`config.mk`:
```
export PLATFORM = ihp-sg13g2
export DESIGN_NAME = spi_sck_gen
export DESIGN_NICKNAME = d
export VERILOG_FILES = /design/src/rtl/spi_sck_gen.sv
export SDC_FILE = /design/constraint.sdc
export NUM_CORES = 1
export LEC_CHECK = 0
export BUFFER_PORTS_ARGS = -buffer_cell sg13g2_buf_2
export CAP_MARGIN = 20
export CORE_MARGIN = 30
export CORE_UTILIZATION = 50
export CTS_BUF_LIST = sg13g2_buf_8
export DETAILED_ROUTE_END_ITERATION = 10
export PLACE_DENSITY = 0.67
export SKIP_LAST_GASP = 1
export SYNTH_ARGS = -nofsm -noshare
export SYNTH_HDL_FRONTEND = slang
export SYNTH_SLANG_ARGS = --single-unit
```
`constraint.sdc`:
```
create_clock -name clk_in -period 1.8 [get_ports clk_in]
set_input_delay 0.09 -clock clk_in [delete_from_list [all_inputs] [get_ports clk_in]]
set_output_delay 0.09 -clock clk_in [all_outputs]
set_load 0.005 [all_outputs]
```
`src/rtl/spi_sck_gen.sv`:
```
// Programmable SPI serial-clock generator: runtime divisor (odd ratios allowed),
// CPOL select, lead/trail strobes, fixed-length bursts or free-run.
module spi_sck_gen #(
  parameter int DIV_W = 8,
  parameter int LEN_W = 6
) (
  input  logic             clk_in,
  input  logic             rst,
  input  logic             en,
  input  logic             cpol,
  input  logic [DIV_W-1:0] div,
  input  logic [LEN_W-1:0] len,
  output logic             sck_out,
  output logic             lead_stb,
  output logic             trail_stb,
  output logic             done,
  output logic             busy
);

  typedef enum logic [1:0] {IDLE, RUN, STOP} state_t;

  state_t           state;
  logic [DIV_W-1:0] n_q;
  logic [DIV_W-1:0] cnt;
  logic [DIV_W-1:0] div_eff;
  logic [DIV_W-1:0] lead_pt;
  logic [DIV_W-1:0] last_pt;
  logic [LEN_W-1:0] len_q;
  logic [LEN_W-1:0] period_cnt;
  logic             cpol_q;

  // Idle phase is the ceiling half of the period, so odd N idles one cycle longer.
  always_comb begin
    div_eff = (div < DIV_W'(2)) ? DIV_W'(2) : div;
    lead_pt = n_q - (n_q >> 1) - DIV_W'(1);
    last_pt = n_q - DIV_W'(1);
  end

  always_ff @(posedge clk_in) begin
    if (!rst) begin
      state      <= IDLE;
      n_q        <= DIV_W'(2);
      cnt        <= '0;
      len_q      <= '0;
      period_cnt <= '0;
      cpol_q     <= 1'b0;
      sck_out    <= 1'b0;
      lead_stb   <= 1'b0;
      trail_stb  <= 1'b0;
      done       <= 1'b0;
      busy       <= 1'b0;
    end else begin
      lead_stb  <= 1'b0;
      trail_stb <= 1'b0;
      done      <= 1'b0;
      // Stays high through the cycle that shows the final trailing edge.
      busy      <= (state != IDLE) || en;
      case (state)
        IDLE: begin
          sck_out <= cpol;
          if (en) begin
            n_q        <= div_eff;
            cpol_q     <= cpol;
            len_q      <= len;
            cnt        <= '0;
            period_cnt <= '0;
            state      <= RUN;
          end
        end
        RUN, STOP: begin
          if (cnt == lead_pt) begin
            sck_out  <= ~cpol_q;
            lead_stb <= 1'b1;
          end
          if (cnt == last_pt) begin
            sck_out    <= cpol_q;
            trail_stb  <= 1'b1;
            cnt        <= '0;
            period_cnt <= period_cnt + LEN_W'(1);
            n_q        <= div_eff;
            if (state == STOP || !en) begin
              state <= IDLE;
            end else if (len_q != '0 && (period_cnt + LEN_W'(1)) == len_q) begin
              done  <= 1'b1;
              state <= IDLE;
            end
          end else begin
            cnt <= cnt + DIV_W'(1);
            if (state == RUN && !en) state <= STOP;
          end
        end
        default: state <= IDLE;
      endcase
    end
  end

endmodule
```
* Word-level counts from Yosys, hierarchy flattened
Index checks and enable logic that the tools add are counted.
** Word-level totals
- Logic and storage cells :: 70
- Output and inout bits :: 5
- Register bits after elaboration :: 36
** Operators by class
- Add/subtract/negate cells :: 5
- Muxes and demuxes :: 22
- Bitwise logic cells :: 4
- $lt $le $gt $ge :: 1
- Reductions and logical operators :: 17
- Eq/ne operators :: 10
** Operator list (count)
- $mux W8 :: 5
- $pmux W8 S2 :: 2
- $eq A8 B8 Y1 :: 2
- $sub A8 B1 Y8 const B :: 2
- $mux W6 :: 2
- $pmux W6 S2 :: 1
- $mux W2 :: 5
- $add A8 B1 Y8 const B :: 1
- $lt A8 B2 Y1 const B :: 1
- $reduce_and A2 Y1 :: 4
- $sub A8 B7 Y8 :: 1
- $add A6 B1 Y6 const B :: 1
- $eq A6 B6 Y1 :: 1
- $ne A3 B3 Y1 const B :: 2
- $reduce_and A3 Y1 :: 2
- $reduce_bool A6 Y1 :: 1
- $mux W1 :: 5
- $ne A2 B2 Y1 const B :: 2
- $ne A4 B4 Y1 const B :: 1
- $not A1 Y1 :: 4
- $pmux W2 S2 :: 1
- $reduce_bool A2 Y1 :: 2
- $reduce_or A4 Y1 :: 1
- $eq A2 B1 Y1 const B :: 1
- other kinds (7) :: 9

* Depth between registers and ports, before layout
Gate-level depths: netlist of run 1.
- Depth after elaboration :: 7
- Gate-level depth with buffers :: 10
- Depth with buffers taken out :: 7

* Worst setup path before layout of run 1
No wires, ideal clock.
- Path kind :: register -> register
- From :: reg n_q[0]
- To :: reg n_q[1]
- Stages on the path, launching flop included :: 11
- Arrival time :: 1.462 ns
- Buffers on the path :: 3
- Library setup time :: 0.122 ns
- Path slack :: 0.216 ns
- Clock period less this slack :: 1.584 ns
- Cell sequence :: dfrbpq_1 -> buf_8 -> nor4_2 -> a21oi_1 -> or3_1 -> and4_1 -> nand4_1 -> buf_4 -> and2_1 -> buf_4 -> mux2_1
** Between the ends
- Longest elaborated chain between the ends :: 4
** Ends and longest elaborated chain
- start: declaration :: line 23 : logic [DIV_W-1:0] n_q;
- start signal: assignment :: line 62 : n_q <= div_eff;
- start signal: assignment :: line 80 : n_q <= div_eff;
- $sub A8 B1 Y8 :: line 36 : last_pt = n_q - DIV_W'(1);
- $eq A8 B8 Y1 :: line 75 : if (cnt == last_pt) begin
- $ne A2 B2 Y1 (no line)
- $reduce_and A3 Y1 (no line)
Every way passes these cells.
A chain may end at the register's enable or synchronous reset.

* Final worst setup path of run 1
- From :: reg n_q[1]
- To :: reg n_q[0]
Same word-level chain as after synthesis.

==> results of run 1 <==
-- power groups by stage --
stage | sequential (mW) | clock [mW] | combinational (mW)
2_1_floorplan | 1.15 | 0 | 0.192
3_3_place_gp | 1.16 | 0 | 0.232
3_5_place_dp | 1.16 | 0 | 0.233
4_1_cts | 1.15 | 0.614 | 0.237
5_1_grt | 1.16 | 0.647 | 0.271
6_report | 1.15 | 0.605 | 0.244
-- worst min path at each step --
| stage | endpoint | slack, ns | cells past startpoint |
|---|---|---|---|
| CTS | n_q[7]$_SDFFE_PN0P_ | 0.09 | 3 |
| detailed placement | n_q[7]$_SDFFE_PN0P_ | 0.27 | 3 |
| finish | len_q[3]$_SDFFE_PN0P_ | 0.1 | 3 |
| global placement | len_q[1]$_SDFFE_PN0P_ | 0.27 | 3 |
| floorplan | n_q[0]$_SDFFE_PN0P_ | 0.20 | 2 |
| global route | len_q[0]$_SDFFE_PN0P_ | 0.09 | 3 |
-- sequential cells by signal, indices dropped and copies added (netlist names), 2 cells and up --
| name | cells |
|---|---|
| cnt | 8 |
| len_q | 6 |
| n_q | 8 |
| period_cnt | 6 |
| state | 2 |
-- cells in the final DEF, fill, tap and decap left out, drive strengths merged, types with 3 or more instances in the layout --
master / count
nor4: 8
buf: 52
xnor2: 15
and2: 7
tiehi: 36
or4: 3
o21ai: 22
nand4: 11
a21oi: 14
and3: 5
xor2: 11
and4: 4
nor2: 34
nand3: 13
inv: 16
mux2: 6
a22oi: 12
nor3: 12
a221oi: 4
nand2: 32
nor2b: 11
nand2b: 11
dfrbpq: 36
-- layout make-up --
cell class,count,area (µm²)
clock buffers,9,212
clock inverters,4,21.8
fillers,511,3790
inverters,12,65.3
multi-input cells,240,2460
flip-flops and latches,36,1760
tie cells,36,261
repair buffers,43,367
-- cell families (layout without fill, tap and decap cells) --
kind of cell | after synthesis | in the layout | share of synthesized area [%]
simple gates | 155 | 155 | 31.4
buf+inv | 32 | 68 | 7.09
compound gates | 53 | 53 | 11.6
other cells | 1 | 36 | 0.160
xor+xnor | 26 | 26 | 8.33
flops | 36 | 36 | 38.9
mux | 6 | 6 | 2.44
-- critical path, cell delays in order, from the launching register on --
cell and delay, ns:
dfrbpq_1 0.21, nor4_2 0.25, buf_4 0.19, nand2_1 0.09, a221oi_1 0.19, nor3_1 0.08
nand4_1 0.08, buf_1 0.18, nand4_1 0.18, o21ai_1 0.07
-- metal layers --
layer   vias to the layer above  track usage (%)  share of wire, %  wire length [µm]
Metal5                        -                0                 0                 0
Metal3                       27             8.50                49              4110
Metal2                      980             11.5                49              4090
Metal1                     1200                -                 -                 -
Metal4                        0                0               1.3               106
-- stage by stage --
step | std cells | utilization, %
2_1_floorplan | 344 | -
5_1_grt | 380 | 57.6
4_1_cts | 379 | 57.3
6_report | 380 | 57.6
3_5_place_dp | 366 | 54.6
3_3_place_gp | 366 | 54.6
-- timing repair --
item | in CTS | in global routing
setup endpoints to repair | 0 | 17
setup buffers | 0 | 1
hold buffers | 0 | 0
resized for setup | 0 | 4
==> results.sh, run 1 <==
export IMPL_synth_ff_type="dfrbpq_1"
export IMPL_nNetsFinal=396
export IMPL_detail_route_antenna_nets=0
export IMPL_grt_pass1_vias=2227
export IMPL_ys_top_cells_by_area="dfrbpq_1 39%, nor2_1 5.4%, nand2_1 5.0%"
export IMPL_ys_types=35
export IMPL_pre_cts_ws_ns=0.142
export IMPL_h_tree_depth=3
export IMPL_area_growth_pct=13.6
export IMPL_cp_start_kind="register"
export IMPL_finalHoldViolations=0
export IMPL_grtUsageTotal_pct=4.94
export IMPL_drtIter0Drc=127
export IMPL_die_area_um2=24100
export IMPL_wl_per_cell_um=21.9
export IMPL_setup_viol=0
export IMPL_firstDrtPassIters=4
export IMPL_p_leak_nw=256
export IMPL_place_area_um2=4880
export IMPL_power_frac_clock_pct=30.2
export IMPL_vias=2207
export IMPL_drcViolationCount=0
export IMPL_cts_sinks=36
export IMPL_tap_cells=0
export IMPL_p_switching_mw=0.397
export IMPL_period_share_pct=91.8
export IMPL_die_x_um=155
export IMPL_coreArea_um2=8940
export IMPL_drv_fanout=0
export IMPL_p_per_area_nw_per_um2=389
export IMPL_hpwlAfterDp_um=6470
export IMPL_yosysTopAreaCell="dfrbpq_1"
export IMPL_r2r_slack_ns=0.15
export IMPL_avgSynthCellArea_um2=14.7
export IMPL_insertion_delay_ns=0.17
export IMPL_worst_slew_pin_slew_ns=0.483
export IMPL_drv_slew=0
export IMPL_rows=25
export IMPL_gp_congestion=0.512
export IMPL_period_minus_slack_ns=1.65
export IMPL_ir_worst_vdd_uv=3190
export IMPL_grt_max_degree=9
export IMPL_finalPower_mw=2.00
export IMPL_synth_commonest_cells="36 x dfrbpq_1, 34 x nor2_1, 31 x nand2_1"
export IMPL_crit_type="register to register"
export IMPL_synthCells=309
export IMPL_hold_slack_ns=0.0969
export IMPL_io_pins=23
export IMPL_antennaDiodeCount=0
export IMPL_rr_endpoint="n_q[0]$_SDFFE_PN0P_"
export IMPL_cp_max_fo=8
export IMPL_vias_per_cell=5.81
export IMPL_arrival_ns=1.69
export IMPL_rsz0062_at_grt="no"
export IMPL_seqPwrFrac_pct=57.6
export IMPL_cap_violations=0
export IMPL_synth_seq_cells=36
export IMPL_yosysMostFrequentCell="dfrbpq_1"
export IMPL_clock_skew_ns=0.00365
export IMPL_grt_pass1_wl_um=13500
export IMPL_reg2reg_depth=9
export IMPL_syn_area_um2=4530
export IMPL_clk_pin_slew_ns=0.03
export IMPL_cts_tree="done"
export IMPL_yosys_warnings=1
export IMPL_synth_top_area_share_pct=38.9
export IMPL_antenna_found_initial=0
export IMPL_critPathCaptureType="register"
export IMPL_hold_start="len[3]"
export IMPL_p_int_mw=1.60
export IMPL_pwr_share_comb_pct=12.2
export IMPL_grt_overflow=0
export IMPL_cts_made_buffers=9
export IMPL_tns_ns=0
export IMPL_clockRootBuffer="buf_8"
export IMPL_clock_path_buffers=2
export IMPL_finalWorstSetupSlack_ns=0.148
export IMPL_die_y_um=155
export IMPL_r2r_start="n_q[1]$_SDFFE_PN1P_"
export IMPL_hp_class="input pin to register"
export IMPL_status="completed"
export IMPL_start_util_pct=50.7
export IMPL_worst_ep_required_time_ns=1.84
export IMPL_portBuffers=22
export IMPL_final_cell_area_um2=5150
export IMPL_setup_worst_path_end="n_q[0]$_SDFFE_PN0P_"
export IMPL_relSlewSlack_pct=80.7
export IMPL_yosysSeqAreaShare_pct=38.9
export IMPL_critPathLaunch="n_q[1]$_SDFFE_PN1P_"
export IMPL_fmax_mhz=605
export IMPL_switching_share_pct=19.8
export IMPL_routed_wl_um=8310
export IMPL_drive_gt1_share_pct=11.6
Note: power is estimated with default switching activity, not from simulation.
==> run 2: changes to the inputs <==
BUFFER_PORTS_ARGS = -buffer_cell sg13g2_buf_4   (was -buffer_cell sg13g2_buf_2)
SLEW_MARGIN = 20   (was unset)
==> run 2 against run 1 <==
Effect of this change: core utilization up 1.4 points; global-route usage down 0.083 points; sequential share of layout area decreased by 0.79 points; clock power shrank 2%; fmax fell by 1.7%; total power is 0.48% lower; critical path depth increased by 1; register-to-register slack worse by 0.03 ns; sequential power barely moved; worst hold slack worse by 0.0013 ns; final cell count grew 0.53%; wire length decreased by 1.6%; critical path type unchanged.
==> results.sh, run 2 (synthesis results as in run 1) <==
export IMPL_reg2reg_depth=10
export IMPL_status="completed"
export IMPL_coreArea_um2=8940
export IMPL_wl_per_cell_um=21.4
export IMPL_cts_tree="done"
export IMPL_antenna_found_initial=0
export IMPL_vias_per_cell=5.80
export IMPL_wl_metal2_um=3950
export IMPL_finalHoldViolations=0
export IMPL_clock_skew_ns=0.00289
export IMPL_die_area_um2=24100
export IMPL_tns_ns=0
export IMPL_area_growth_pct=16.3
export IMPL_arrival_ns=1.72
export IMPL_drv_slew=0
export IMPL_grt_pass1_wl_um=13400
export IMPL_cp_start_kind="register"
export IMPL_drcViolationCount=0
export IMPL_start_util_pct=50.7
export IMPL_hold_depth=3
export IMPL_wl_metal3_um=3930
export IMPL_clk_pin_slew_ns=0.03
export IMPL_p_leak_nw=248
export IMPL_die_x_um=155
export IMPL_die_y_um=155
export IMPL_grt_max_degree=9
export IMPL_setup_viol=0
export IMPL_detail_route_antenna_nets=0
export IMPL_rr_endpoint="period_cnt[0]$_SDFFE_PN0P_"
export IMPL_r2r_slack_ns=0.12
export IMPL_nFillCells=515
export IMPL_hold_start="len[1]"
export IMPL_nNetsFinal=398
export IMPL_routed_wl_um=8180
export IMPL_layout_common_cells="36 x dfrbpq_1, 36 x tiehi, 34 x nor2_1"
export IMPL_wl_metal4_um=296
export IMPL_grtUsageTotal_pct=4.85
export IMPL_clock_path_buffers=2
export IMPL_period_minus_slack_ns=1.68
export IMPL_clockRootBuffer="buf_8"
export IMPL_cp_max_fo=7
export IMPL_ir_worst_vdd_uv=4050
export IMPL_pre_cts_ws_ns=0.0978
export IMPL_insertion_delay_ns=0.17
export IMPL_hp_class="input pin to register"
export IMPL_drive_gt1_share_pct=10.5
export IMPL_worst_slew_pin_slew_ns=0.390
export IMPL_cp_cell_sequence="nor4_2 > buf_1 > nand2_1 > a221oi_1 > nor3_1 > nand4_1 > buf_2 > nand3_1 > buf_1 > o21ai_1"
export IMPL_crit_slowest_cell="dfrbpq_1"
export IMPL_tap_cells=0
export IMPL_grt_overflow=0
export IMPL_cts_sinks=36
export IMPL_whs_endpoint="len_q[1]$_SDFFE_PN0P_"
export IMPL_worst_ep_required_time_ns=1.84
export IMPL_drtIter0Drc=138
export IMPL_relSlewSlack_pct=84.4
export IMPL_finalWorstSetupSlack_ns=0.119
export IMPL_place_inst=367
export IMPL_r2r_start="n_q[2]$_SDFFE_PN0P_"
export IMPL_hpwlAfterDp_um=6580
export IMPL_slowest_delay_ns=0.23
export IMPL_period_share_pct=93.4
export IMPL_cts_made_buffers=9
export IMPL_antennaDiodeCount=0
export IMPL_critPathCaptureType="register"
export IMPL_instances_no_fill=382
export IMPL_fmax_mhz=595
export IMPL_drv_fanout=0
export IMPL_cap_violations=0
export IMPL_finalPower_mw=1.99
export IMPL_vias=2216
export IMPL_p_per_area_nw_per_um2=378
export IMPL_firstDrtPassIters=4
export IMPL_rows=25
export IMPL_portBuffers=22
export IMPL_io_pins=23
export IMPL_gp_congestion=0.511
export IMPL_reg_top3="cnt x8, n_q x8"
export IMPL_crit_top_cell="buf_1"
export IMPL_h_tree_depth=3
export IMPL_grt_pass1_vias=2266
export IMPL_crit_type="register to register"
run 2: worst max-delay path: cells and delay by family (launching register included):
kind | cells | cell delay, ns
and+or+nand+nor | 5 | 0.59
buffers and inverters | 3 | 0.42
DFF | 1 | 0.23
AOI/OAI and AO/OA | 2 | 0.30
run 2: power by group:
group	internal [mW]	total [mW]	switching (mW)
Sequential	1.12	1.15	0.0280
Combinational	0.113	0.245	0.132
Clock	0.373	0.593	0.220
run 2: final cells by class:
type	count	area, µm²	area share [%]
Timing Repair Buffer	45	504	9.57
Multi-Input combinational cell	240	2440	46.3
Inverter	12	65.3	1.24
Tie cell	36	261	4.96
Clock buffer	9	212	4.03
Sequential cell	36	1760	33.5
Clock inverter	4	21.8	0.413
run 2: through the flow:
stage	instance area, µm²	hold WS [ns]	util, %
4_1_cts	5230	0.0850	58.6
3_5_place_dp	5000	0.268	56.0
5_1_grt	5270	0.0867	59.0
3_3_place_gp	5000	0.268	56.0
2_1_floorplan	4780	0.195	-
6_report	5270	0.0956	59.0
run 2: metal layers:
metal	GRT usage, %	share of wire [%]	vias up
Metal3	8.35	48	54
Metal2	11.3	48	949
Metal1	-	-	1213
Metal4	0	3.6	0
Metal5	0	0	-
run 2: worst max-delay path by stage:
stage,to,from,cells after the start,slack [ns]
2_1_floorplan,n_q[1]$_SDFFE_PN1P_,n_q[0]$_SDFFE_PN0P_,10,0.22
3_3_place_gp,n_q[6]$_SDFFE_PN0P_,n_q[2]$_SDFFE_PN0P_,8,0.16
3_5_place_dp,n_q[6]$_SDFFE_PN0P_,n_q[2]$_SDFFE_PN0P_,8,0.1
4_1_cts,n_q[6]$_SDFFE_PN0P_,n_q[2]$_SDFFE_PN0P_,8,0.08
5_1_grt,period_cnt[0]$_SDFFE_PN0P_,n_q[2]$_SDFFE_PN0P_,10,-0.01
6_report,period_cnt[0]$_SDFFE_PN0P_,n_q[2]$_SDFFE_PN0P_,10,0.12
run 2: repair_timing:
item | CTS | global route
setup buffers | 0 | 2
setup endpoints to repair | 0 | 13
hold buffers | 0 | 0
endpoints found under the hold margin | 0 | 0
resized for setup | 0 | 1
==> run 3: changes to the inputs <==
clock period = 1.98 ns   (was 1.8 ns; I/O delays follow)
==> run 3 against run 2 <==
Effect of this change: flip-flop and latch count stayed put; count of clock-buffer cells in the layout did not move; setup slack gained 0.098 ns; clock power is 8.1% lower; combinational power fell by 10%; register-to-register slack improved by 0.098 ns; worst hold slack worse by 0.0017 ns; sequential share of layout area grew 0.41 points; total power is 8.9% lower; sequential power decreased by 9%; critical path type unchanged; highest routed layer unchanged.
==> results.sh, run 3 (synthesis results as in run 1) <==
export IMPL_status="completed"
export IMPL_drtIter0Drc=109
export IMPL_gp_congestion=0.508
export IMPL_ir_worst_vdd_uv=4040
export IMPL_detail_route_antenna_nets=0
export IMPL_hp_class="input pin to register"
export IMPL_final_cell_area_um2=5210
export IMPL_period_minus_slack_ns=1.76
export IMPL_coreArea_um2=8940
export IMPL_finalHoldViolations=0
export IMPL_fmax_mhz=567
export IMPL_rows=25
export IMPL_cp_cell_sequence="or4_2 > nor4_1 > or3_1 > and4_1 > nand4_1 > nand3_1 > buf_1 > nor2_1"
export IMPL_insertion_delay_ns=0.17
export IMPL_grtUsageTotal_pct=4.92
export IMPL_critPathLaunch="n_q[0]$_SDFFE_PN0P_"
export IMPL_crit_type="register to register"
export IMPL_clock_skew_ns=0.00493
export IMPL_grt_pass1_wl_um=13600
export IMPL_cts_resized=0
export IMPL_grt_overflow=0
export IMPL_hold_buffers=0
export IMPL_finalWorstSetupSlack_ns=0.217
export IMPL_die_x_um=155
export IMPL_cts_made_buffers=9
export IMPL_crit_slowest_cell="or4_2"
export IMPL_drv_slew=0
export IMPL_die_area_um2=24100
export IMPL_layout_common_cells="36 x dfrbpq_1, 36 x tiehi, 34 x nor2_1"
export IMPL_worst_path_buf_inv=1
export IMPL_arrival_ns=1.81
export IMPL_hold_slack_ns=0.0939
export IMPL_critPathTopFamily="simple AND/OR/NAND/NOR gates"
export IMPL_drcViolationCount=0
export IMPL_area_growth_pct=14.9
export IMPL_tns_ns=0
export IMPL_worst_slew_pin_slew_ns=0.381
export IMPL_multi_input_area_um2=2440
export IMPL_vias=2212
export IMPL_postCtsSetupBuffers=0
export IMPL_r2r_start="n_q[0]$_SDFFE_PN0P_"
export IMPL_antenna_found_initial=0
export IMPL_routed_wl_um=8250
export IMPL_tap_cells=0
export IMPL_cp_start_kind="register"
export IMPL_critPathCaptureType="register"
export IMPL_clockRootBuffer="buf_8"
export IMPL_portBuffers=22
export IMPL_period_share_pct=89.1
export IMPL_slowest_delay_ns=0.29
export IMPL_place_area_um2=4970
export IMPL_relSlewSlack_pct=84.8
export IMPL_clock_path_buffers=2
export IMPL_antennaDiodeCount=0
export IMPL_grt_max_degree=9
export IMPL_p_per_area_nw_per_um2=349
export IMPL_cp_max_fo=8
export IMPL_seqCellArea_um2=1760
export IMPL_hold_start="div[0]"
export IMPL_start_util_pct=50.7
export IMPL_drv_fanout=0
export IMPL_pre_cts_ws_ns=0.214
export IMPL_h_tree_depth=3
export IMPL_clk_pin_slew_ns=0.03
export IMPL_cap_violations=0
export IMPL_p_leak_nw=253
export IMPL_nFillCells=512
export IMPL_cts_sinks=36
export IMPL_rsz0062_at_grt="no"
export IMPL_hpwlAfterDp_um=6560
export IMPL_reg_top3="cnt x8, n_q x8"
export IMPL_io_pins=23
export IMPL_cts_tree="done"
export IMPL_vias_per_cell=5.88
export IMPL_wl_per_cell_um=21.9
export IMPL_setup_viol=0
export IMPL_worst_ep_required_time_ns=2.03
export IMPL_drive_gt1_share_pct=9.84
export IMPL_nNetsFinal=392
export IMPL_grt_pass1_vias=2300
export IMPL_firstDrtPassIters=4
export IMPL_die_y_um=155
[run 3: cell count changes in the layout (fill, tap and decap cells not counted), sizes merged]
cell / change
buf: -6
[run 3: final cells by class]
cell class                      count  area share [%]
Clock buffer                        9            4.08
Tie cell                           36            5.02
Timing Repair Buffer               39            8.50
Multi-Input combinational cell    240            46.8
Clock inverter                      4           0.418
Inverter                           12            1.25
Sequential cell                    36            33.9
[run 3: per-layer routing]
layer / vias to the layer above / GRT usage [%] / routed length, µm
Metal1: 1194 / - / -
Metal3: 50 / 8.42 / 3930
Metal5: - / 0 / 0
Metal4: 0 / 0 / 218
Metal2: 968 / 11.5 / 4100
[run 3: path summary, 6_finish.rpt]
path,depth (start not counted),slack [ns],to
min reg2reg,2,0.31,n_q[6]$_SDFFE_PN0P_
min,3,0.09,n_q[0]$_SDFFE_PN0P_
max,8,0.22,cnt[1]$_SDFFE_PN0P_
max reg2reg,8,0.22,cnt[1]$_SDFFE_PN0P_
[run 3: worst reg2reg max path, stage by stage (launching register included)]
cell      delay (ns)
dfrbpq_1        0.25
or4_2           0.29
nor4_1          0.17
or3_1           0.12
and4_1          0.16
nand4_1         0.18
nand3_1         0.24
buf_1           0.18
nor2_1          0.06
[run 3: power breakdown]
part	internal [mW]	switching, mW
clock network	0.339	0.206
logic	0.100	0.120
registers	1.02	0.0269
total	1.46	0.352
[run 3: per-stage QoR]
stage / util (%) / power [mW] / std cells
2_1_floorplan: - / 1.22 / 344
3_3_place_gp: 55.6 / 1.27 / 363
3_5_place_dp: 55.6 / 1.27 / 363
4_1_cts: 58.3 / 1.82 / 376
5_1_grt: 58.3 / 1.88 / 376
6_report: 58.3 / 1.81 / 376
